This design was run with modified .lib files in place of the original ASAP7 PDK's. Gate delays, capacitances and power were changed (see the excerpt below), so these are not the results of the original ASAP7. The PDK's .lef, .gds and wire RC files are unchanged.

===== src/rtl/reaction_fsm.sv =====
// Reaction-timer control: debounced keys, pseudo-random pre-start wait,
// millisecond reaction count with timeout and false-start detection.

module reaction_fsm_key #(
  parameter int DEBOUNCE_CYCLES = 500000
) (
  input  logic clk,
  input  logic rst,
  input  logic key_n,
  output logic press
);
  localparam int CW = $clog2(DEBOUNCE_CYCLES + 1);

  logic          meta_q, meta_d;
  logic          sync_q, sync_d;
  logic          level_q, level_d;
  logic [CW-1:0] cnt_q, cnt_d;
  logic          press_q, press_d;

  // level_q is the accepted level, 1 = pressed; the counter holds how many
  // consecutive synced samples have disagreed with it so far.
  always_comb begin
    meta_d  = key_n;
    sync_d  = meta_q;
    level_d = level_q;
    cnt_d   = '0;
    press_d = 1'b0;
    if (~sync_q != level_q) begin
      if (cnt_q == CW'(DEBOUNCE_CYCLES - 1)) begin
        level_d = ~level_q;
        press_d = ~level_q;
      end else begin
        cnt_d = cnt_q + CW'(1);
      end
    end
  end

  always_ff @(posedge clk or posedge rst) begin
    if (rst) begin
      meta_q  <= 1'b1;
      sync_q  <= 1'b1;
      level_q <= 1'b0;
      cnt_q   <= '0;
      press_q <= 1'b0;
    end else begin
      meta_q  <= meta_d;
      sync_q  <= sync_d;
      level_q <= level_d;
      cnt_q   <= cnt_d;
      press_q <= press_d;
    end
  end

  assign press = press_q;
endmodule

module reaction_fsm #(
  parameter int TICK_DIV        = 50000,
  parameter int DEBOUNCE_CYCLES = 500000,
  parameter int MIN_DELAY_MS    = 1000,
  parameter int DELAY_BITS      = 11,
  parameter int MAX_MS          = 9999
) (
  input  logic        clk,
  input  logic        rst,
  input  logic        key_start_n,
  input  logic        key_stop_n,
  output logic        start,
  output logic        stop,
  output logic [13:0] reaction_ms,
  output logic        valid,
  output logic        foul,
  output logic        timeout,
  output logic        busy
);
  localparam int DW = $clog2(MIN_DELAY_MS + (1 << DELAY_BITS));
  localparam int TW = (TICK_DIV > 1) ? $clog2(TICK_DIV) : 1;
  localparam logic [DW-1:0] MIN_DELAY = DW'(MIN_DELAY_MS);

  typedef enum logic [2:0] {
    S_IDLE,
    S_WAIT_RAND,
    S_TIMING,
    S_DONE,
    S_FOUL
  } state_t;

  logic start_press, stop_press;

  reaction_fsm_key #(.DEBOUNCE_CYCLES(DEBOUNCE_CYCLES)) u_key_start (
    .clk   (clk),
    .rst   (rst),
    .key_n (key_start_n),
    .press (start_press)
  );

  reaction_fsm_key #(.DEBOUNCE_CYCLES(DEBOUNCE_CYCLES)) u_key_stop (
    .clk   (clk),
    .rst   (rst),
    .key_n (key_stop_n),
    .press (stop_press)
  );

  state_t        state_q, state_d;
  logic [15:0]   lfsr_q, lfsr_d;
  logic [TW-1:0] tick_cnt_q, tick_cnt_d;
  logic [DW-1:0] delay_q, delay_d;
  logic [13:0]   react_q, react_d;
  logic          timeout_q, timeout_d;
  logic          start_q, start_d;
  logic          stop_q, stop_d;
  logic          valid_q, valid_d;
  logic          foul_q, foul_d;
  logic          busy_q, busy_d;
  logic          tick;
  logic          new_round;

  always_comb begin
    lfsr_d     = {lfsr_q[14:0], lfsr_q[15] ^ lfsr_q[13] ^ lfsr_q[12] ^ lfsr_q[10]};
    tick       = (tick_cnt_q == TW'(TICK_DIV - 1));
    tick_cnt_d = tick ? '0 : tick_cnt_q + TW'(1);
    state_d    = state_q;
    delay_d    = delay_q;
    react_d    = react_q;
    timeout_d  = timeout_q;
    new_round  = 1'b0;

    case (state_q)
      S_IDLE, S_DONE, S_FOUL: begin
        new_round = start_press;
      end
      S_WAIT_RAND: begin
        if (stop_press) begin
          state_d = S_FOUL;
        end else if (tick) begin
          if (delay_q <= DW'(1)) begin
            state_d    = S_TIMING;
            delay_d    = '0;
            react_d    = '0;
            tick_cnt_d = '0;
          end else begin
            delay_d = delay_q - DW'(1);
          end
        end
      end
      S_TIMING: begin
        // A stop press freezes the count, even against a coincident tick.
        if (stop_press) begin
          state_d = S_DONE;
        end else if (tick && (react_q < 14'(MAX_MS))) begin
          react_d = react_q + 14'd1;
          if (react_q == 14'(MAX_MS - 1)) begin
            state_d   = S_DONE;
            timeout_d = 1'b1;
          end
        end
      end
      default: begin
        state_d = S_IDLE;
      end
    endcase

    if (new_round) begin
      state_d    = S_WAIT_RAND;
      delay_d    = MIN_DELAY + DW'(lfsr_q[DELAY_BITS-1:0]);
      react_d    = '0;
      timeout_d  = 1'b0;
      tick_cnt_d = '0;
    end

    start_d = (state_d == S_TIMING);
    stop_d  = (state_d == S_DONE) || (state_d == S_FOUL);
    valid_d = (state_d == S_DONE);
    foul_d  = (state_d == S_FOUL);
    busy_d  = (state_d == S_WAIT_RAND) || (state_d == S_TIMING);
  end

  always_ff @(posedge clk or posedge rst) begin
    if (rst) begin
      state_q    <= S_IDLE;
      lfsr_q     <= 16'hACE1;
      tick_cnt_q <= '0;
      delay_q    <= '0;
      react_q    <= '0;
      timeout_q  <= 1'b0;
      start_q    <= 1'b0;
      stop_q     <= 1'b0;
      valid_q    <= 1'b0;
      foul_q     <= 1'b0;
      busy_q     <= 1'b0;
    end else begin
      state_q    <= state_d;
      lfsr_q     <= lfsr_d;
      tick_cnt_q <= tick_cnt_d;
      delay_q    <= delay_d;
      react_q    <= react_d;
      timeout_q  <= timeout_d;
      start_q    <= start_d;
      stop_q     <= stop_d;
      valid_q    <= valid_d;
      foul_q     <= foul_d;
      busy_q     <= busy_d;
    end
  end

  assign start       = start_q;
  assign stop        = stop_q;
  assign reaction_ms = react_q;
  assign valid       = valid_q;
  assign foul        = foul_q;
  assign timeout     = timeout_q;
  assign busy        = busy_q;
endmodule


===== config.mk =====
export PLATFORM = asap7
export DESIGN_NAME = reaction_fsm
export DESIGN_NICKNAME = d
export VERILOG_FILES = /design/src/rtl/reaction_fsm.sv
export SDC_FILE = /design/constraint.sdc
export NUM_CORES = 1
export LEC_CHECK = 0
export BUFFER_PORTS_ARGS = -buffer_cell BUFx2_ASAP7_75t_R
export CORE_MARGIN = 1
export CORE_UTILIZATION = 50
export CORNER = TC
export CTS_BUF_LIST = BUFx16f_ASAP7_75t_R
export DETAILED_ROUTE_END_ITERATION = 6
export GPL_TIMING_DRIVEN = 0
export PLACE_DENSITY_LB_ADDON = 0.2
export SYNTH_ARGS = -nofsm -noshare
export SYNTH_HDL_FRONTEND = slang
export SYNTH_SLANG_ARGS = --single-unit
export TC_NLDM_LIB_FILES = /design/modified/asap7sc7p5t_AO_RVT_TT_nldm_211120.lib /design/modified/asap7sc7p5t_INVBUF_RVT_TT_nldm_220122.lib /design/modified/asap7sc7p5t_OA_RVT_TT_nldm_211120.lib /design/modified/asap7sc7p5t_SIMPLE_RVT_TT_nldm_211120.lib /design/modified/asap7sc7p5t_SEQ_RVT_TT_nldm_220123.lib

===== constraint.sdc =====
# times in ps, capacitances in fF
create_clock -name clk -period 610 [get_ports clk]
set_input_delay 0 -clock clk [delete_from_list [all_inputs] [get_ports clk]]
set_output_delay 0 -clock clk [all_outputs]
set_load 1 [all_outputs]

===== asap7_excerpts/config.mk =====
# Excerpt of asap7/config.mk
# The design's config.mk overrides what is set with ?=.
export DONT_USE_CELLS          = *x1p*_ASAP7* *xp*_ASAP7*
export DONT_USE_CELLS          += SDF* ICG*
export IO_PLACER_H             ?= M4
export IO_PLACER_V             ?= M5
export PLACE_DENSITY ?= 0.60
export MIN_ROUTING_LAYER       ?= M2
export MIN_CLK_ROUTING_LAYER   ?= M4
export MAX_ROUTING_LAYER       ?= M7

===== asap7_excerpts/tech.lef =====
# Excerpt of asap7/lef/asap7_tech_1x_201209.lef
LAYER M1
  TYPE ROUTING ;
  DIRECTION VERTICAL ;
  PITCH 0.036 ;
  WIDTH 0.018 ;
END M1
LAYER M2
  TYPE ROUTING ;
  DIRECTION HORIZONTAL ;
  WIDTH 0.018 ;
  PITCH 0.045 0.036 ;
END M2
LAYER M3
  TYPE ROUTING ;
  DIRECTION VERTICAL ;
  PITCH 0.036 ;
  WIDTH 0.018 ;
END M3
LAYER M4
  TYPE ROUTING ;
  DIRECTION HORIZONTAL ;
  PITCH 0.048 ;
  WIDTH 0.024 ;
END M4
LAYER M5
  TYPE ROUTING ;
  DIRECTION VERTICAL ;
  PITCH 0.048 ;
  WIDTH 0.024 ;
END M5
LAYER M6
  TYPE ROUTING ;
  DIRECTION HORIZONTAL ;
  PITCH 0.064 ;
  WIDTH 0.032 ;
END M6
LAYER M7
  TYPE ROUTING ;
  DIRECTION VERTICAL ;
  PITCH 0.064 ;
  WIDTH 0.032 ;
  TYPE ROUTING ;
  DIRECTION VERTICAL ;
END M7
# Excerpt of asap7/lef/asap7sc7p5t_28_R_1x_220121a.lef
SITE asap7sc7p5t
  CLASS CORE ;
  SIZE 0.054 BY 0.270 ;
END asap7sc7p5t

===== asap7_excerpts/setRC.tcl =====
# Excerpt of asap7/setRC.tcl
# Resistance in kohm and capacitance in fF, per um of wire. Final timing uses extracted values instead.
set_layer_rc -layer M2 -resistance 4.62311E-02 -capacitance 1.84542E-01
set_layer_rc -layer M3 -resistance 3.63251E-02 -capacitance 1.53955E-01
set_layer_rc -layer M4 -resistance 2.03083E-02 -capacitance 1.89434E-01
set_layer_rc -layer M5 -resistance 1.93005E-02 -capacitance 1.71593E-01
set_layer_rc -layer M6 -resistance 1.18619E-02 -capacitance 1.76146E-01
set_layer_rc -layer M7 -resistance 1.25311E-02 -capacitance 1.47030E-01
set_wire_rc -signal -resistance 3.23151E-02 -capacitance 1.73323E-01
set_wire_rc -clock -resistance 5.13971E-02 -capacitance 1.44549E-01

===== asap7_excerpts/modified/cells.lib =====
/* modified .lib: these are not the original PDK's values */
/* An excerpt, not the whole library; the values are the modified ones that the flow read. Cells:
   for some kinds of gate, the type with the most total area after synthesis (run 1). It also covers
   part of the worst setup path after synthesis (run 1). Delay tables are given for some arcs of
   that path, cut to the rows and columns near its slews and loads. Of an arc's conditions, only
   those that set its delay on the path are kept. Further tables are examples, with their first few
   index points only. Units and nominal conditions, the same in each file, are given once.
   Everything else is left out. */
/* /design/modified/asap7sc7p5t_AO_RVT_TT_nldm_211120.lib (modified) */
library (asap7sc7p5t_AO_RVT_TT_nldm_211120) {
  delay_model : table_lookup;
  capacitive_load_unit (1,ff);
  leakage_power_unit : "1pW";
  time_unit : "1ps";
  voltage_unit : "1V";
  nom_voltage : 0.7;
  lu_table_template (delay_template_7x7_x1) {
    variable_1 : input_net_transition;
    variable_2 : total_output_net_capacitance;
  }
  cell (AOI21x1_ASAP7_75t_R) {
    area : 0.11664;
    leakage_power () {
      value : 184.091;
    }
    pin (Y) {
      direction : output;
      function : "(!A1 * !B) + (!A2 * !B)";
      timing () {
        related_pin : "A1";
        timing_sense : negative_unate;
        timing_type : combinational;
        cell_rise (delay_template_7x7_x1) {
          index_1 ("5, 10, 20");
          index_2 ("0.36, 0.72, 1.44");
          values ( \
            "12.0893, 14.3501, 18.6943", \
            "13.9346, 16.174, 20.5441", \
            "16.6879, 19.3837, 24.2402" \
          );
        }
      }
    }
    pin (A1) {
      direction : input;
      capacitance : 1.60203;
      rise_capacitance : 1.58232;
      fall_capacitance : 1.60203;
    }
    pin (A2) {
      direction : input;
      capacitance : 1.38714;
      rise_capacitance : 1.38714;
      fall_capacitance : 1.38595;
    }
    pin (B) {
      direction : input;
      capacitance : 1.63349;
      rise_capacitance : 1.63349;
      fall_capacitance : 1.63066;
    }
  }
}
/* /design/modified/asap7sc7p5t_INVBUF_RVT_TT_nldm_220122.lib (modified) */
library (asap7sc7p5t_INVBUF_RVT_TT_nldm_211120) {
  lu_table_template (delay_template_7x7_x1) {
    variable_1 : input_net_transition;
    variable_2 : total_output_net_capacitance;
  }
  cell (BUFx2_ASAP7_75t_R) {
    area : 0.0729;
    leakage_power () {
      value : 152.797;
    }
    pin (Y) {
      direction : output;
      function : "A";
    }
    pin (A) {
      direction : input;
      capacitance : 0.667849;
      rise_capacitance : 0.667849;
      fall_capacitance : 0.667787;
    }
  }
  cell (BUFx3_ASAP7_75t_R) {
    area : 0.08748;
    pin (Y) {
      direction : output;
      function : "A";
      timing () {
        related_pin : "A";
        timing_sense : positive_unate;
        timing_type : combinational;
        cell_fall (delay_template_7x7_x1) {
          index_1 ("20, 40, 80");
          index_2 ("1.44, 2.88, 5.76");
          values ( \
            "33.4742, 36.8393, 42.5187", \
            "42.9075, 46.4476, 52.3152", \
            "55.939, 59.7476, 65.9575" \
          );
        }
      }
    }
    pin (A) {
      direction : input;
      capacitance : 0.786987;
      rise_capacitance : 0.786987;
      fall_capacitance : 0.786957;
    }
  }
  cell (INVx1_ASAP7_75t_R) {
    area : 0.04374;
    leakage_power () {
      value : 53.2052;
    }
    pin (Y) {
      direction : output;
      function : "!A";
      timing () {
        related_pin : "A";
        timing_sense : negative_unate;
        timing_type : combinational;
        cell_rise (delay_template_7x7_x1) {
          index_1 ("5, 10");
          index_2 ("0.72, 1.44");
          values ( \
            "6.56179, 9.34919", \
            "8.26439, 11.0351" \
          );
        }
      }
    }
    pin (A) {
      direction : input;
      capacitance : 0.874098;
      rise_capacitance : 0.874098;
      fall_capacitance : 0.873702;
    }
  }
}
/* /design/modified/asap7sc7p5t_OA_RVT_TT_nldm_211120.lib (modified) */
library (asap7sc7p5t_OA_RVT_TT_nldm_211120) {
  lu_table_template (delay_template_7x7_x1) {
    variable_1 : input_net_transition;
    variable_2 : total_output_net_capacitance;
  }
  cell (OAI21x1_ASAP7_75t_R) {
    area : 0.11664;
    leakage_power () {
      value : 218.533;
    }
    pin (Y) {
      direction : output;
      function : "(!A1 * !A2) + (!B)";
      timing () {
        related_pin : "A1";
        timing_sense : negative_unate;
        timing_type : combinational;
        cell_rise (delay_template_7x7_x1) {
          index_1 ("5, 10, 20");
          index_2 ("0.72, 1.44");
          values ( \
            "9.81502, 12.5223", \
            "11.2562, 13.9907", \
            "14.2454, 17.1218" \
          );
        }
      }
    }
    pin (A1) {
      direction : input;
      capacitance : 1.41275;
      rise_capacitance : 1.41275;
      fall_capacitance : 1.39325;
    }
    pin (A2) {
      direction : input;
      capacitance : 1.20967;
      rise_capacitance : 1.20967;
      fall_capacitance : 1.20958;
    }
    pin (B) {
      direction : input;
      capacitance : 1.58838;
      rise_capacitance : 1.58566;
      fall_capacitance : 1.58838;
    }
  }
}
/* /design/modified/asap7sc7p5t_SIMPLE_RVT_TT_nldm_211120.lib (modified) */
library (asap7sc7p5t_SIMPLE_RVT_TT_nldm_211120) {
  lu_table_template (delay_template_7x7_x1) {
    variable_1 : input_net_transition;
    variable_2 : total_output_net_capacitance;
  }
  power_lut_template (power_template_7x7_x1) {
    variable_1 : input_transition_time;
    variable_2 : total_output_net_capacitance;
  }
  cell (AND2x2_ASAP7_75t_R) {
    area : 0.08748;
    pin (Y) {
      direction : output;
      function : "(A * B)";
      timing () {
        related_pin : "B";
        timing_sense : positive_unate;
        timing_type : combinational;
        cell_rise (delay_template_7x7_x1) {
          index_1 ("10, 20, 40");
          index_2 ("1.44, 2.88, 5.76");
          values ( \
            "19.7795, 23.1686, 29.0628", \
            "22.6447, 26.0088, 31.9205", \
            "27.4345, 30.8808, 36.8606" \
          );
        }
      }
    }
    pin (A) {
      direction : input;
      capacitance : 0.497826;
      rise_capacitance : 0.497826;
      fall_capacitance : 0.484206;
    }
    pin (B) {
      direction : input;
      capacitance : 0.542112;
      rise_capacitance : 0.541806;
      fall_capacitance : 0.542112;
    }
  }
  cell (AND3x1_ASAP7_75t_R) {
    area : 0.08748;
    leakage_power () {
      value : 140.056;
    }
    pin (Y) {
      direction : output;
      function : "(A * B * C)";
      internal_power () {
        related_pin : "C";
        rise_power (power_template_7x7_x1) {
          index_1 ("5, 10, 20");
          index_2 ("0.72, 1.44");
          values ( \
            "0.0557669, 0.0581995", \
            "0.053933, 0.0562542", \
            "0.0512295, 0.0533355" \
          );
        }
      }
    }
    pin (A) {
      direction : input;
      capacitance : 0.607448;
      rise_capacitance : 0.606775;
      fall_capacitance : 0.607448;
    }
    pin (B) {
      direction : input;
      capacitance : 0.569605;
      rise_capacitance : 0.569605;
      fall_capacitance : 0.557334;
    }
    pin (C) {
      direction : input;
      capacitance : 0.568859;
      rise_capacitance : 0.568859;
      fall_capacitance : 0.555455;
    }
  }
  cell (NAND2x1_ASAP7_75t_R) {
    area : 0.08748;
    leakage_power () {
      value : 97.622;
    }
    pin (Y) {
      direction : output;
      function : "(!A) + (!B)";
      timing () {
        related_pin : "A";
        timing_sense : negative_unate;
        timing_type : combinational;
        cell_rise (delay_template_7x7_x1) {
          index_1 ("5, 10, 20");
          index_2 ("0.72, 1.44");
          values ( \
            "15.0468, 19.3449", \
            "17.5341, 21.9733", \
            "22.8385, 27.194" \
          );
        }
      }
      internal_power () {
        related_pin : "B";
        rise_power (power_template_7x7_x1) {
          index_1 ("5, 10");
          index_2 ("0.72, 1.44, 2.88");
          values ( \
            "0.164811, 0.171367, 0.176677", \
            "0.158327, 0.163464, 0.169405" \
          );
        }
      }
    }
    pin (A) {
      direction : input;
      capacitance : 1.19812;
      rise_capacitance : 1.19812;
      fall_capacitance : 1.1543;
    }
    pin (B) {
      direction : input;
      capacitance : 1.1983;
      rise_capacitance : 1.1965;
      fall_capacitance : 1.1983;
    }
  }
  cell (NOR2x1_ASAP7_75t_R) {
    area : 0.08748;
    leakage_power () {
      value : 130.48;
    }
    pin (Y) {
      direction : output;
      function : "(!A * !B)";
      timing () {
        related_pin : "A";
        timing_sense : negative_unate;
        timing_type : combinational;
        cell_rise (delay_template_7x7_x1) {
          index_1 ("5, 10, 20");
          index_2 ("0.72, 1.44");
          values ( \
            "12.2499, 15.953", \
            "14.2345, 17.9669", \
            "17.3855, 21.5386" \
          );
        }
      }
    }
    pin (A) {
      direction : input;
      capacitance : 1.08147;
      rise_capacitance : 1.04084;
      fall_capacitance : 1.08147;
    }
    pin (B) {
      direction : input;
      capacitance : 1.09855;
      rise_capacitance : 1.09855;
      fall_capacitance : 1.09589;
    }
  }
  cell (OR3x1_ASAP7_75t_R) {
    area : 0.08748;
    leakage_power () {
      value : 177.816;
    }
    pin (Y) {
      direction : output;
      function : "(A) + (B) + (C)";
    }
    pin (A) {
      direction : input;
      capacitance : 0.603339;
      rise_capacitance : 0.603339;
      fall_capacitance : 0.6012;
    }
    pin (B) {
      direction : input;
      capacitance : 0.564123;
      rise_capacitance : 0.552578;
      fall_capacitance : 0.564123;
    }
    pin (C) {
      direction : input;
      capacitance : 0.564415;
      rise_capacitance : 0.551792;
      fall_capacitance : 0.564415;
    }
  }
  cell (OR5x1_ASAP7_75t_R) {
    area : 0.11664;
    pin (Y) {
      direction : output;
      function : "(A) + (B) + (C) + (D) + (E)";
      timing () {
        related_pin : "A";
        timing_sense : positive_unate;
        timing_type : combinational;
        cell_fall (delay_template_7x7_x1) {
          index_1 ("40, 80");
          index_2 ("0.72, 1.44, 2.88");
          values ( \
            "69.3993, 76.1341, 87.2772", \
            "83.2797, 90.4291, 101.808" \
          );
        }
      }
    }
    pin (A) {
      direction : input;
      capacitance : 0.526994;
      rise_capacitance : 0.526994;
      fall_capacitance : 0.525603;
    }
    pin (B) {
      direction : input;
      capacitance : 0.47906;
      rise_capacitance : 0.467319;
      fall_capacitance : 0.47906;
    }
    pin (C) {
      direction : input;
      capacitance : 0.477366;
      rise_capacitance : 0.465288;
      fall_capacitance : 0.477366;
    }
    pin (D) {
      direction : input;
      capacitance : 0.478009;
      rise_capacitance : 0.466182;
      fall_capacitance : 0.478009;
    }
    pin (E) {
      direction : input;
      capacitance : 0.516063;
      rise_capacitance : 0.503379;
      fall_capacitance : 0.516063;
    }
  }
  cell (TIEHIx1_ASAP7_75t_R) {
    area : 0.04374;
    leakage_power () {
      value : 1.68352;
    }
    pin (H) {
      direction : output;
      function : "1";
    }
  }
  cell (XNOR2x2_ASAP7_75t_R) {
    area : 0.16038;
    leakage_power () {
      value : 243.633;
    }
    pin (Y) {
      direction : output;
      function : "(A * B) + (!A * !B)";
    }
    pin (A) {
      direction : input;
      capacitance : 0.972655;
      rise_capacitance : 0.968393;
      fall_capacitance : 0.972655;
    }
    pin (B) {
      direction : input;
      capacitance : 0.940348;
      rise_capacitance : 0.940348;
      fall_capacitance : 0.83577;
    }
  }
  cell (XOR2x2_ASAP7_75t_R) {
    area : 0.16038;
    pin (Y) {
      direction : output;
      function : "(A * !B) + (!A * B)";
      timing () {
        related_pin : "B";
        timing_sense : negative_unate;
        timing_type : combinational;
        when : "A";
        cell_rise (delay_template_7x7_x1) {
          index_1 ("40, 80, 160");
          index_2 ("1.44, 2.88");
          values ( \
            "56.7004, 61.7131", \
            "67.6021, 72.5265", \
            "83.1301, 88.0887" \
          );
        }
      }
    }
    pin (A) {
      direction : input;
      capacitance : 0.920837;
      rise_capacitance : 0.839147;
      fall_capacitance : 0.920837;
    }
    pin (B) {
      direction : input;
      capacitance : 0.972031;
      rise_capacitance : 0.972031;
      fall_capacitance : 0.964337;
    }
  }
}
/* /design/modified/asap7sc7p5t_SEQ_RVT_TT_nldm_220123.lib (modified) */
library (asap7sc7p5t_SEQ_RVT_TT_nldm_220123) {
  lu_table_template (delay_template_7x7) {
    variable_1 : input_net_transition;
    variable_2 : total_output_net_capacitance;
  }
  power_lut_template (passive_power_template_7x1) {
    variable_1 : input_transition_time;
  }
  cell (DFFASRHQNx1_ASAP7_75t_R) {
    area : 0.37908;
    leakage_power () {
      value : 421.29;
    }
    pin (QN) {
      direction : output;
      function : "IQN";
      timing () {
        related_pin : "CLK";
        timing_sense : non_unate;
        timing_type : rising_edge;
        cell_fall (delay_template_7x7) {
          index_1 ("5, 10");
          index_2 ("2.88, 5.76");
          values ( \
            "65.1996, 78.2259", \
            "66.877, 79.9033" \
          );
        }
      }
    }
    pin (CLK) {
      direction : input;
      capacitance : 0.587882;
      rise_capacitance : 0.587882;
      fall_capacitance : 0.585592;
      internal_power () {
        when : "(!D * !RESETN * !SETN * !QN)";
        rise_power (passive_power_template_7x1) {
          index_1 ("5, 10");
          values ( \
            "0.154868, 0.153183" \
          );
        }
      }
    }
    pin (D) {
      direction : input;
      capacitance : 0.713332;
      rise_capacitance : 0.713332;
      fall_capacitance : 0.709619;
    }
    pin (RESETN) {
      direction : input;
      capacitance : 0.939533;
      rise_capacitance : 0.939533;
      fall_capacitance : 0.936401;
    }
    pin (SETN) {
      direction : input;
      capacitance : 1.3709;
      rise_capacitance : 1.36809;
      fall_capacitance : 1.3709;
    }
    ff (IQN,IQNN) {
      clear : "!SETN";
      clocked_on : "CLK";
      next_state : "!D";
      preset : "!RESETN";
    }
  }
}

Results with the modified .lib:
# The excerpt's cells in the synthesized netlist (run 1)
synth_cells_by_type:
  columns: ["cell_type", "n", "area_um2"]
  rows:
  - ["DFFASRHQNx1", 112, 42.457]
  - ["AND3x1", 67, 5.861]
  - ["NAND2x1", 50, 4.374]
  - ["OR3x1", 33, 2.887]
  - ["INVx1", 65, 2.843]
  - ["OAI21x1", 21, 2.449]
  - ["AND2x2", 26, 2.274]
  - ["XNOR2x2", 12, 1.925]
  - ["XOR2x2", 9, 1.443]
  - ["AOI21x1", 12, 1.400]
  - ["OR5x1", 11, 1.283]
  - ["BUFx2", 15, 1.094]
  - ["NOR2x1", 8, 0.700]
  - ["BUFx3", 4, 0.350]
  - ["TIEHIx1", 1, 0.044]
  - ["types not in the excerpt (19)", 105, 11.358]
  - ["all cells", 551, 82.742]

# Slew, load and delay along the worst setup path after synthesis (run 1)
# No wires, ideal clock.
synth_path_start:
  kind: "register to register"
  launch_clock_arrival_ps: 0.0
synth_path_arcs:
  columns: ["cell_type", "arc", "edge_in_out", "in_slew_ps", "fanout", "output_load_fF", "arc_delay_ps"]
  rows:
  - ["DFFASRHQNx1", "CLK -> QN", "rise -> fall", 0.0, 5, 4.05, 68.8]
  - ["OR5x1", "A -> Y", "fall -> fall", 44.2, 1, 0.79, 71.5]
  - ["BUFx3", "A -> Y", "fall -> fall", 25.9, 8, 5.10, 44.1]
  - ["OR4x1", "A -> Y", "fall -> fall", 24.9, 1, 0.79, 56.4]
  - ["BUFx3", "A -> Y", "fall -> fall", 22.5, 7, 5.29, 42.8]
  - ["OR4x1", "D -> Y", "fall -> fall", 25.3, 4, 3.17, 80.4]
  - ["OR3x1", "C -> Y", "fall -> fall", 47.5, 4, 3.30, 72.4]
  - ["XOR2x2", "B -> Y", "fall -> rise", 45.0, 1, 0.54, 54.9]
  - ["AND2x2", "B -> Y", "rise -> rise", 12.4, 1, 0.71, 18.8]
synth_capture:
  t_arrival_ps: 510.1
  required_time_ps: 591.8
  path_slack_ps: 81.7

Results with the modified .lib:
==> results.toml, run 1 <==
[run_status]
status = "completed"

[final_layout]
finish.utilization_pct = 59.59
nFillCells = 820
final_cells = 805
drive_above_1_share_pct = 21.52
mostFrequentLayoutCells = "DFFASRHQNx1 (112), TIEHIx1 (112), INVx1 (68)"
design_area_um2 = 96.78
areaGrowthSynthToFinish_pct = 16.97
finalNetCount = 710
diodes = 0

[timing]
fmax_mhz = 1797
setup_viol = 0
relSlewSlack_pct = 52.01
timing.final.crit_share_pct = 91.24
rsz0062_at_grt = "false"
finalSetupTns_ps = 0
period_minus_slack_ps = 556.6
slew_violations = 0
hold_ws_ps = 8.757
setup_slack_ps = 53.41
fin_worst_skew_ps = 7.798
worst_pin_slew_ps = 153.6
hold_viol_final = 0

[clock_tree]
holdBufCountCts = 8
cts_max_path_buffers = 2
cts_sinks = 112
h-tree-depth = 3
cts_tree = "done"
cts_buffers = 9
post_cts_resized = 0
clk_pin_slew_ps = 22
clock_latency_ps = 85
root_buffer = "BUFx16f"
post-cts-setup-buffers = 0

[power_and_ir_drop]
power.leakage_nw = 99.87
peakVddDrop_v = 0.001733
powerDensity_nw_per_um2 = 2973
finalPower_uw = 287.7

[yosys]
synth.avg_cell_area_um2 = 0.1502
synth.distinct_cells = 34
netlist_instances = 551
ys_seq_area_share_pct = 51.31
synthesis.area_um2 = 82.74
synth_warnings = 1
ys_ff_latch = 112

[drt]
post_drt_wl_per_cell_um = 1.662
dr.pass1.iters = 4
routed_wl_um = 1338
vias = 5397
ant_nets = 0
drt-m2-wl_um = 524
wl_m4_um = 78
remaining_drc_errors = 0
vias_per_cell = 6.704
wl_m3_um = 708
drt_iter0_drc = 125

[placement]
hpwl_um = 985.1
pre_cts_ws_ps = 58.78
io_buffers = 23
dpl_cell_area_um2 = 92.93
place.gp.congestion = 0.5525
dp.cells = 781

[global_route]
grt-ovfl-total = 0
grt_usage_pct = 7.503
grt_first_pass_wirelength_um = 2259
grt_max_degree = 49
grt_pass1_vias = 5080

[floorplanning]
ios = 24
start_util_pct = 50.95
row_count = 47
die_y_um = 14.86
core_um2 = 162.4
die_w_um = 14.86
die-area_um2 = 220.9

[critical_path]
crit_slowest_cell = "OR4x1"
end_kind = "flop"
cp_top_family = "simple AND/OR/NAND/NOR gates"
crit_buf_inv = 2
crit_fanout = 8
required_ps = 675
worstPathArrival_ps = 621
crit_type = "flop to flop"
startpoint_type = "flop"
max_stage_delay_ps = 84
cp_cell_sequence = "OR5x1, BUFx3, OR4x1, BUFx3, OR4x1, OR3x1, XOR2x2, AND2x2"

[run]
drv_cap = 0

[hold_path]
worst_hold_path_type = "primary input to flop"
## path summary, 6_finish.rpt
| kind | start | depth (start not counted) | slack [ps] | endpoint |
|---|---|---|---|---|
| setup reg to reg | u_key_stop.cnt_q[3] | 8 | 53 | u_key_stop.cnt_q[17] |
| setup / recovery | u_key_stop.cnt_q[3] | 8 | 53 | u_key_stop.cnt_q[17] |
| max in group asynchronous | rst | 6 | 384 | reaction_ms[10] |
| hold / removal | key_stop_n | 4 | 9 | u_key_stop.meta_q |
| min in group asynchronous | rst | 4 | 14 | lfsr_q[1] |
| hold reg to reg | u_key_stop.meta_q | 1 | 43 | u_key_stop.sync_q |
## cells in the mapped netlist, drive strengths merged
cell	count	area [um2]
OR3	33	2.887
NOR3	1	0.1604
OA22	1	0.1458
AND4	16	1.633
AO31	1	0.2333
NAND2	50	4.374
INV	65	2.843
NOR2	8	0.6998
AND3	68	5.963
XOR2	9	1.443
NAND3	1	0.1604
AOI21	12	1.400
OA21	6	0.6124
XNOR2	12	1.925
OAI22	3	0.4374
AND5	5	0.5832
AND2	26	2.274
AO32	4	0.4666
BUF	19	1.443
DFFASRHQN	112	42.46
OAI21	21	2.449
OR2	26	2.274
AO211	1	0.2333
AO21	14	1.225
AOI211	2	0.3499
AO22	3	0.3937
OR4	11	1.123
AO222	1	0.1750
OA211	4	0.4666
TIEHI	1	0.04374
OR5	11	1.283
AO221	4	0.5832
## power breakdown
| part | switching, mW | internal (mW) | total, mW |
|---|---|---|---|
| sequential | 0.00168 | 0.0713 | 0.0730 |
| clock | 0.0958 | 0.100 | 0.196 |
| combinational | 0.0139 | 0.00442 | 0.0184 |
| total | 0.111 | 0.176 | 0.288 |
## routing by layer
metal  GRT usage (%)  part of all wire [%]
M2             17.03                    39
M5             2.220                   1.9
M4             1.516                   5.8
M7                 0                     0
M3             15.80                    53
M6                 0                     0
## sequential cells by signal, summed over array words and instances (netlist names)
signal,flops
valid,1
stop,1
tick_cnt_q,16
lfsr_q,16
u_key_stop.press,1
u_key_stop.meta_q,1
foul,1
u_key_stop.cnt_q,19
busy,1
timeout,1
u_key_stop.sync_q,1
start,1
u_key_start.level_q,1
u_key_start.sync_q,1
u_key_start.cnt_q,19
delay_q,12
reaction_ms,14
state_q,2
u_key_start.press,1
u_key_stop.level_q,1
u_key_start.meta_q,1
## kinds of logic after synthesis
logic type / Yosys count / synth area share (%)
AND/OR/NAND/NOR: 256 / 28.30
XOR/XNOR: 21 / 4.070
flip-flops: 112 / 51.31
other: 1 / 0.05286
AO/OA/AOI/OAI: 77 / 11.08
buffers and inverters: 84 / 5.181
## tightest hold or removal path, stage by stage
cell and delay, ps:
BUFx2 23, BUFx2 28, BUFx2 28, BUFx2 28
## final cells by class
| cell class | instances | area [um2] | share of cell area, % |
|---|---|---|---|
| plain buffers | 19 | 1.443 | 1.491 |
| clock buffers | 9 | 2.887 | 2.983 |
| clock inverters | 7 | 0.3791 | 0.3917 |
| inverters | 65 | 2.887 | 2.983 |
| multi-input cells | 354 | 35.95 | 37.15 |
| flip-flops and latches | 112 | 42.46 | 43.87 |
| well taps | 94 | 2.741 | 2.832 |
| tie cells | 112 | 4.899 | 5.062 |
| repair buffers | 33 | 3.135 | 3.239 |
No activity file was read; power rests on OpenSTA's default activity.
==> run 2, diff against run 1 <==
- CORE_ASPECT_RATIO: not set -> 0.7
Results with the modified .lib:
==> run 2 against run 1 <==
Effect of this change: sequential share of layout area increased by 0.066 points; final cell count is 1.9% lower; worst setup slack got worse by 9.3 ps; global-route usage grew 0.37 points; sequential power about the same; register-to-register slack lost 9 ps; total power increased by 4.7%; critical path depth stayed put; clock power rose by 7%; die area increased by 0.37%; non-clock buffer count rose by 1; largest cell class unchanged; clock skew increased by 1.0 ps.
==> results.toml, run 2 (same netlist as run 1, synthesis figures left out) <==
[run_status]
status = "completed"

[critical_path]
end_kind = "flop"
required_ps = 676
crit_type = "flop to flop"
startpoint_type = "flop"
worstPathArrival_ps = 632
crit_fanout = 8

[timing]
hold_ws_ps = 5.928
setup_viol = 0
hold_viol_final = 0
fmax_mhz = 1767
slew_violations = 0
timing.final.crit_share_pct = 92.76
fin_worst_skew_ps = 8.795
period_minus_slack_ps = 565.8
rsz0062_at_grt = "false"
relSlewSlack_pct = 51.18
worst_pin_slew_ps = 156.2

[clock_tree]
root_buffer = "BUFx16f"
cts_max_path_buffers = 2
cts_sinks = 112
clock_latency_ps = 85
cts_tree = "done"
post-cts-setup-buffers = 0
h-tree-depth = 3
clk_pin_slew_ps = 25
cts_buffers = 9

[final_layout]
nFillCells = 843
reg_top3 = "u_key_start.cnt_q (19), u_key_stop.cnt_q (19)"
finalNetCount = 711
drive_above_1_share_pct = 22.19
diodes = 0
design_area_um2 = 96.64
mostFrequentLayoutCells = "DFFASRHQNx1 (112), TIEHIx1 (112), AND3x1 (67)"
areaGrowthSynthToFinish_pct = 16.79

[drt]
ant_nets = 0
post_drt_wl_per_cell_um = 1.754
remaining_drc_errors = 0
routed_wl_um = 1386
dr.pass1.iters = 4
vias = 5536
vias_per_cell = 7.008
drt_iter0_drc = 177

[floorplanning]
start_util_pct = 51.24
core_um2 = 161.5
die_y_um = 12.76
die_w_um = 17.38
row_count = 39
ios = 24
die-area_um2 = 221.8

[power_and_ir_drop]
powerDensity_nw_per_um2 = 3118
finalPower_uw = 301.3
peakVddDrop_v = 0.002768
power.leakage_nw = 100.4

[global_route]
grt_pass1_vias = 4975
grt_max_degree = 51
grt-ovfl-total = 0
grt_first_pass_wirelength_um = 2333
grt_usage_pct = 7.877

[placement]
dpl_cell_area_um2 = 92.47
io_buffers = 23
hpwl_um = 1007
place.gp.congestion = 0.5539

[run]
drv_cap = 0

[hold_path]
worst_hold_path_type = "primary input to flop"
[run 2: layer usage]
layer	global-route usage (%)	routed length [um]
M5	1.629	22
M7	0	0
M4	2.427	128
M3	14.85	661
M6	0	0
M2	19.99	574
[run 2: repair_timing]
item                                    CTS  global route
resized for setup                         0             0
hold buffers                              9             0
endpoints found under the setup margin    0             0
endpoints found under the hold margin    20             0
[run 2: critical path, cell delays in order, from the launching register on]
cell and delay [ps]:
DFFASRHQNx1 80, OR5x1 76, BUFx3 47, OR4x1 59, BUFx3 45, OR4x1 84, OR3x1 77, XOR2x2 58
AND2x2 19
[run 2: final timing paths]
kind	cells past startpoint	startpoint	endpoint	slack (ps)
setup / recovery	8	u_key_stop.cnt_q[0]	u_key_stop.cnt_q[17]	44
hold / removal	4	key_stop_n	u_key_stop.meta_q	6
max in group asynchronous	5	rst	u_key_start.meta_q	481
hold reg to reg	1	lfsr_q[14]	lfsr_q[15]	44
setup reg to reg	8	u_key_stop.cnt_q[0]	u_key_stop.cnt_q[17]	44
min in group asynchronous	5	rst	u_key_stop.cnt_q[1]	27
[run 2: metrics by stage]
step           instances  utilization [%]  setup TNS, ps  worst slack (ps)
2_1_floorplan        662                -              0             76.34
3_3_place_gp         763            56.69         -721.0            -65.44
3_5_place_dp         765            57.26              0             57.08
4_1_cts              790            59.84              0             48.92
5_1_grt              790            59.84              0             34.72
6_report             790            59.84              0             44.16
[run 2: area by class of cell]
cell class                      instances  area [um2]  area share, %
Buffer                                 19       1.443          1.494
Clock buffer                            9       2.887          2.987
Clock inverter                          7      0.6269         0.6488
Inverter                               65       2.887          2.987
Multi-Input combinational cell        354       35.95          37.21
Sequential cell                       112       42.46          43.93
Tap cell                               78       2.274          2.354
Tie cell                              112       4.899          5.069
Timing Repair Buffer                   34       3.208          3.319
[run 2: power breakdown]
part           switching (mW)  internal [mW]  total [mW]
registers             0.00173         0.0713      0.0730
clock network           0.107          0.103       0.210
logic                  0.0140        0.00451      0.0186
total                   0.123          0.179       0.301
==> run 3, diff against run 2 <==
- CORE_ASPECT_RATIO: 0.7 -> 0.8
Results with the modified .lib:
==> run 3 against run 2 <==
Effect of this change: worst setup slack better by 4.3 ps; design area hardly changed; clock power is 2% lower; utilization is 0.25 points lower; routed wire length is 2.3% lower; hold slack worse by 4.4 ps; final cell count is 0.63% higher; sequential cell count stayed put; sequential share of layout area hardly changed; critical endpoint unchanged; largest power group unchanged.
==> results.toml, run 3 (same netlist as run 1, synthesis figures left out) <==
[drt]
drt-m2-wl_um = 565
drt_iter0_drc = 204
dr.pass1.iters = 4
remaining_drc_errors = 0
ant_nets = 0
wl_m4_um = 87
vias = 5459
routed_wl_um = 1354
vias_per_cell = 6.867
top_layer_used = "M5"
wl_m3_um = 675
post_drt_wl_per_cell_um = 1.703

[timing]
slew_violations = 0
hold_viol_final = 0
timing.final.crit_share_pct = 92.06
relSlewSlack_pct = 52.62
fin_worst_skew_ps = 10.19
finalSetupTns_ps = 0
hold_ws_ps = 1.558
rsz0062_at_grt = "false"
worst_pin_slew_ps = 151.6
fmax_mhz = 1781
setup_viol = 0
period_minus_slack_ps = 561.6

[power_and_ir_drop]
powerDensity_nw_per_um2 = 3070
peakVddDrop_v = 0.002065
p_sw_share_pct = 40.12
clock_power_share_pct = 69.1
finalPower_uw = 296.9
seqPwrFrac_pct = 24.6
p_int_uw = 177.7
power.share.combinational_pct = 6.3
p_sw_uw = 119.1
power.leakage_nw = 100.2

[critical_path]
timing.rr.end = "u_key_stop.cnt_q[17]"
startpoint_type = "flop"
worstPathArrival_ps = 630
crit_type = "flop to flop"
crit_slowest_cell = "OR4x1"
required_ps = 679
end_kind = "flop"
max_stage_delay_ps = 84
crit_fanout = 8
r2r-start = "u_key_stop.cnt_q[0]"
cp_cell_sequence = "OR5x1, BUFx3, OR4x1, BUFx3, OR4x1, OR3x1, XOR2x2, AND2x2"
reg2reg_depth = 8
reg2reg_slack_ps = 48

[global_route]
grt-ovfl-total = 0
grt_pass1_vias = 4993
grt_usage_pct = 7.796
grt_first_pass_wirelength_um = 2283
grt_max_degree = 50

[final_layout]
finish.utilization_pct = 59.59
areaGrowthSynthToFinish_pct = 16.86
diodes = 0
multi_input_area_um2 = 35.95
finalNetCount = 711
mostFrequentLayoutCells = "DFFASRHQNx1 (112), TIEHIx1 (112), AND3x1 (67)"
reg_top3 = "u_key_start.cnt_q (19), u_key_stop.cnt_q (19)"
seqCellArea_um2 = 42.46
nFillCells = 842
drive_above_1_share_pct = 21.94

[clock_tree]
clock_latency_ps = 88
root_buffer = "BUFx16f"
cts_sinks = 112
cts_max_path_buffers = 2
h-tree-depth = 3
cts_buffers = 9
holdBufCountCts = 9
post_cts_resized = 0
cts_tree = "done"
clk_pin_slew_ps = 25
post-cts-setup-buffers = 0

[run]
drv_cap = 0

[hold_path]
worst_hold_path_type = "primary input to flop"
whs_path_depth = 4
worstHoldEndpoint = "u_key_stop.meta_q"
hp-start = "key_stop_n"

[floorplanning]
die_w_um = 16.38
row_count = 42
die_y_um = 13.51
ios = 24
core_um2 = 162.3
start_util_pct = 50.99
die-area_um2 = 221.3

[placement]
place.gp.congestion = 0.5805
hpwl_um = 981.8
io_buffers = 23

[run_status]
status = "completed"
==> run 3: changes by cell type in the layout (fill, tap and decap cells not counted) <==
cell and delta:
INVx4 -1, INVx3 -1, INVx1 +1
==> run 3: worst max-delay path by stage <==
stage                   startpoint                    to  cells after the start  slack [ps]
3_5_place_dp   u_key_stop.cnt_q[0]  u_key_stop.cnt_q[17]                      8          58
4_1_cts        u_key_stop.cnt_q[0]  u_key_stop.cnt_q[17]                      8          50
5_1_grt        u_key_stop.cnt_q[0]  u_key_stop.cnt_q[17]                      8          34
3_3_place_gp                   rst            lfsr_q[15]                      2         -69
6_report       u_key_stop.cnt_q[0]  u_key_stop.cnt_q[17]                      8          48
2_1_floorplan                  rst             lfsr_q[0]                      1          76
==> run 3: per-stage QoR <==
step / instances / cell area, um2 / setup slack, ps
CTS: 795 / 96.69 / 49.61
finish: 795 / 96.69 / 48.44
global placement: 769 / 91.72 / -69.48
detailed placement: 771 / 92.64 / 57.66
global route: 795 / 96.69 / 34.10
floorplan: 662 / 87.60 / 76.34
==> run 3: area by class of cell <==
cell class	instances	share of cell area (%)
buffer	19	1.493
clock buffer	9	2.986
clock inverter	6	0.5277
inverter	65	2.986
multi-input combinational	354	37.18
sequential	112	43.91
tap	84	2.533
tie	112	5.066
timing repair buffer	34	3.317
==> run 3: per-layer routing <==
layer	track usage, %	up-vias
M1	-	2086
M2	18.61	3113
M3	15.37	229
M4	2.312	31
M5	2.048	0
M6	0	0
M7	0	-
==> run 3: power groups by stage <==
stage	clock network, mW	logic (mW)	registers (mW)
after floorplan	0	0.0139	0.0752
final	0.205	0.0186	0.0730
after global routing	0.214	0.0199	0.0731
after global placement	0	0.0154	0.0754
after detailed placement	0	0.0175	0.0753
after CTS	0.208	0.0185	0.0730
==> run 3: worst max-delay path, delay by kind of cell, from the launching register on <==
family                    cells  cell delay [ps]
DFF                           1               80
buffers and inverters         2               91
and+or+nand+nor               5              313
xor gates and xnor gates      1               58
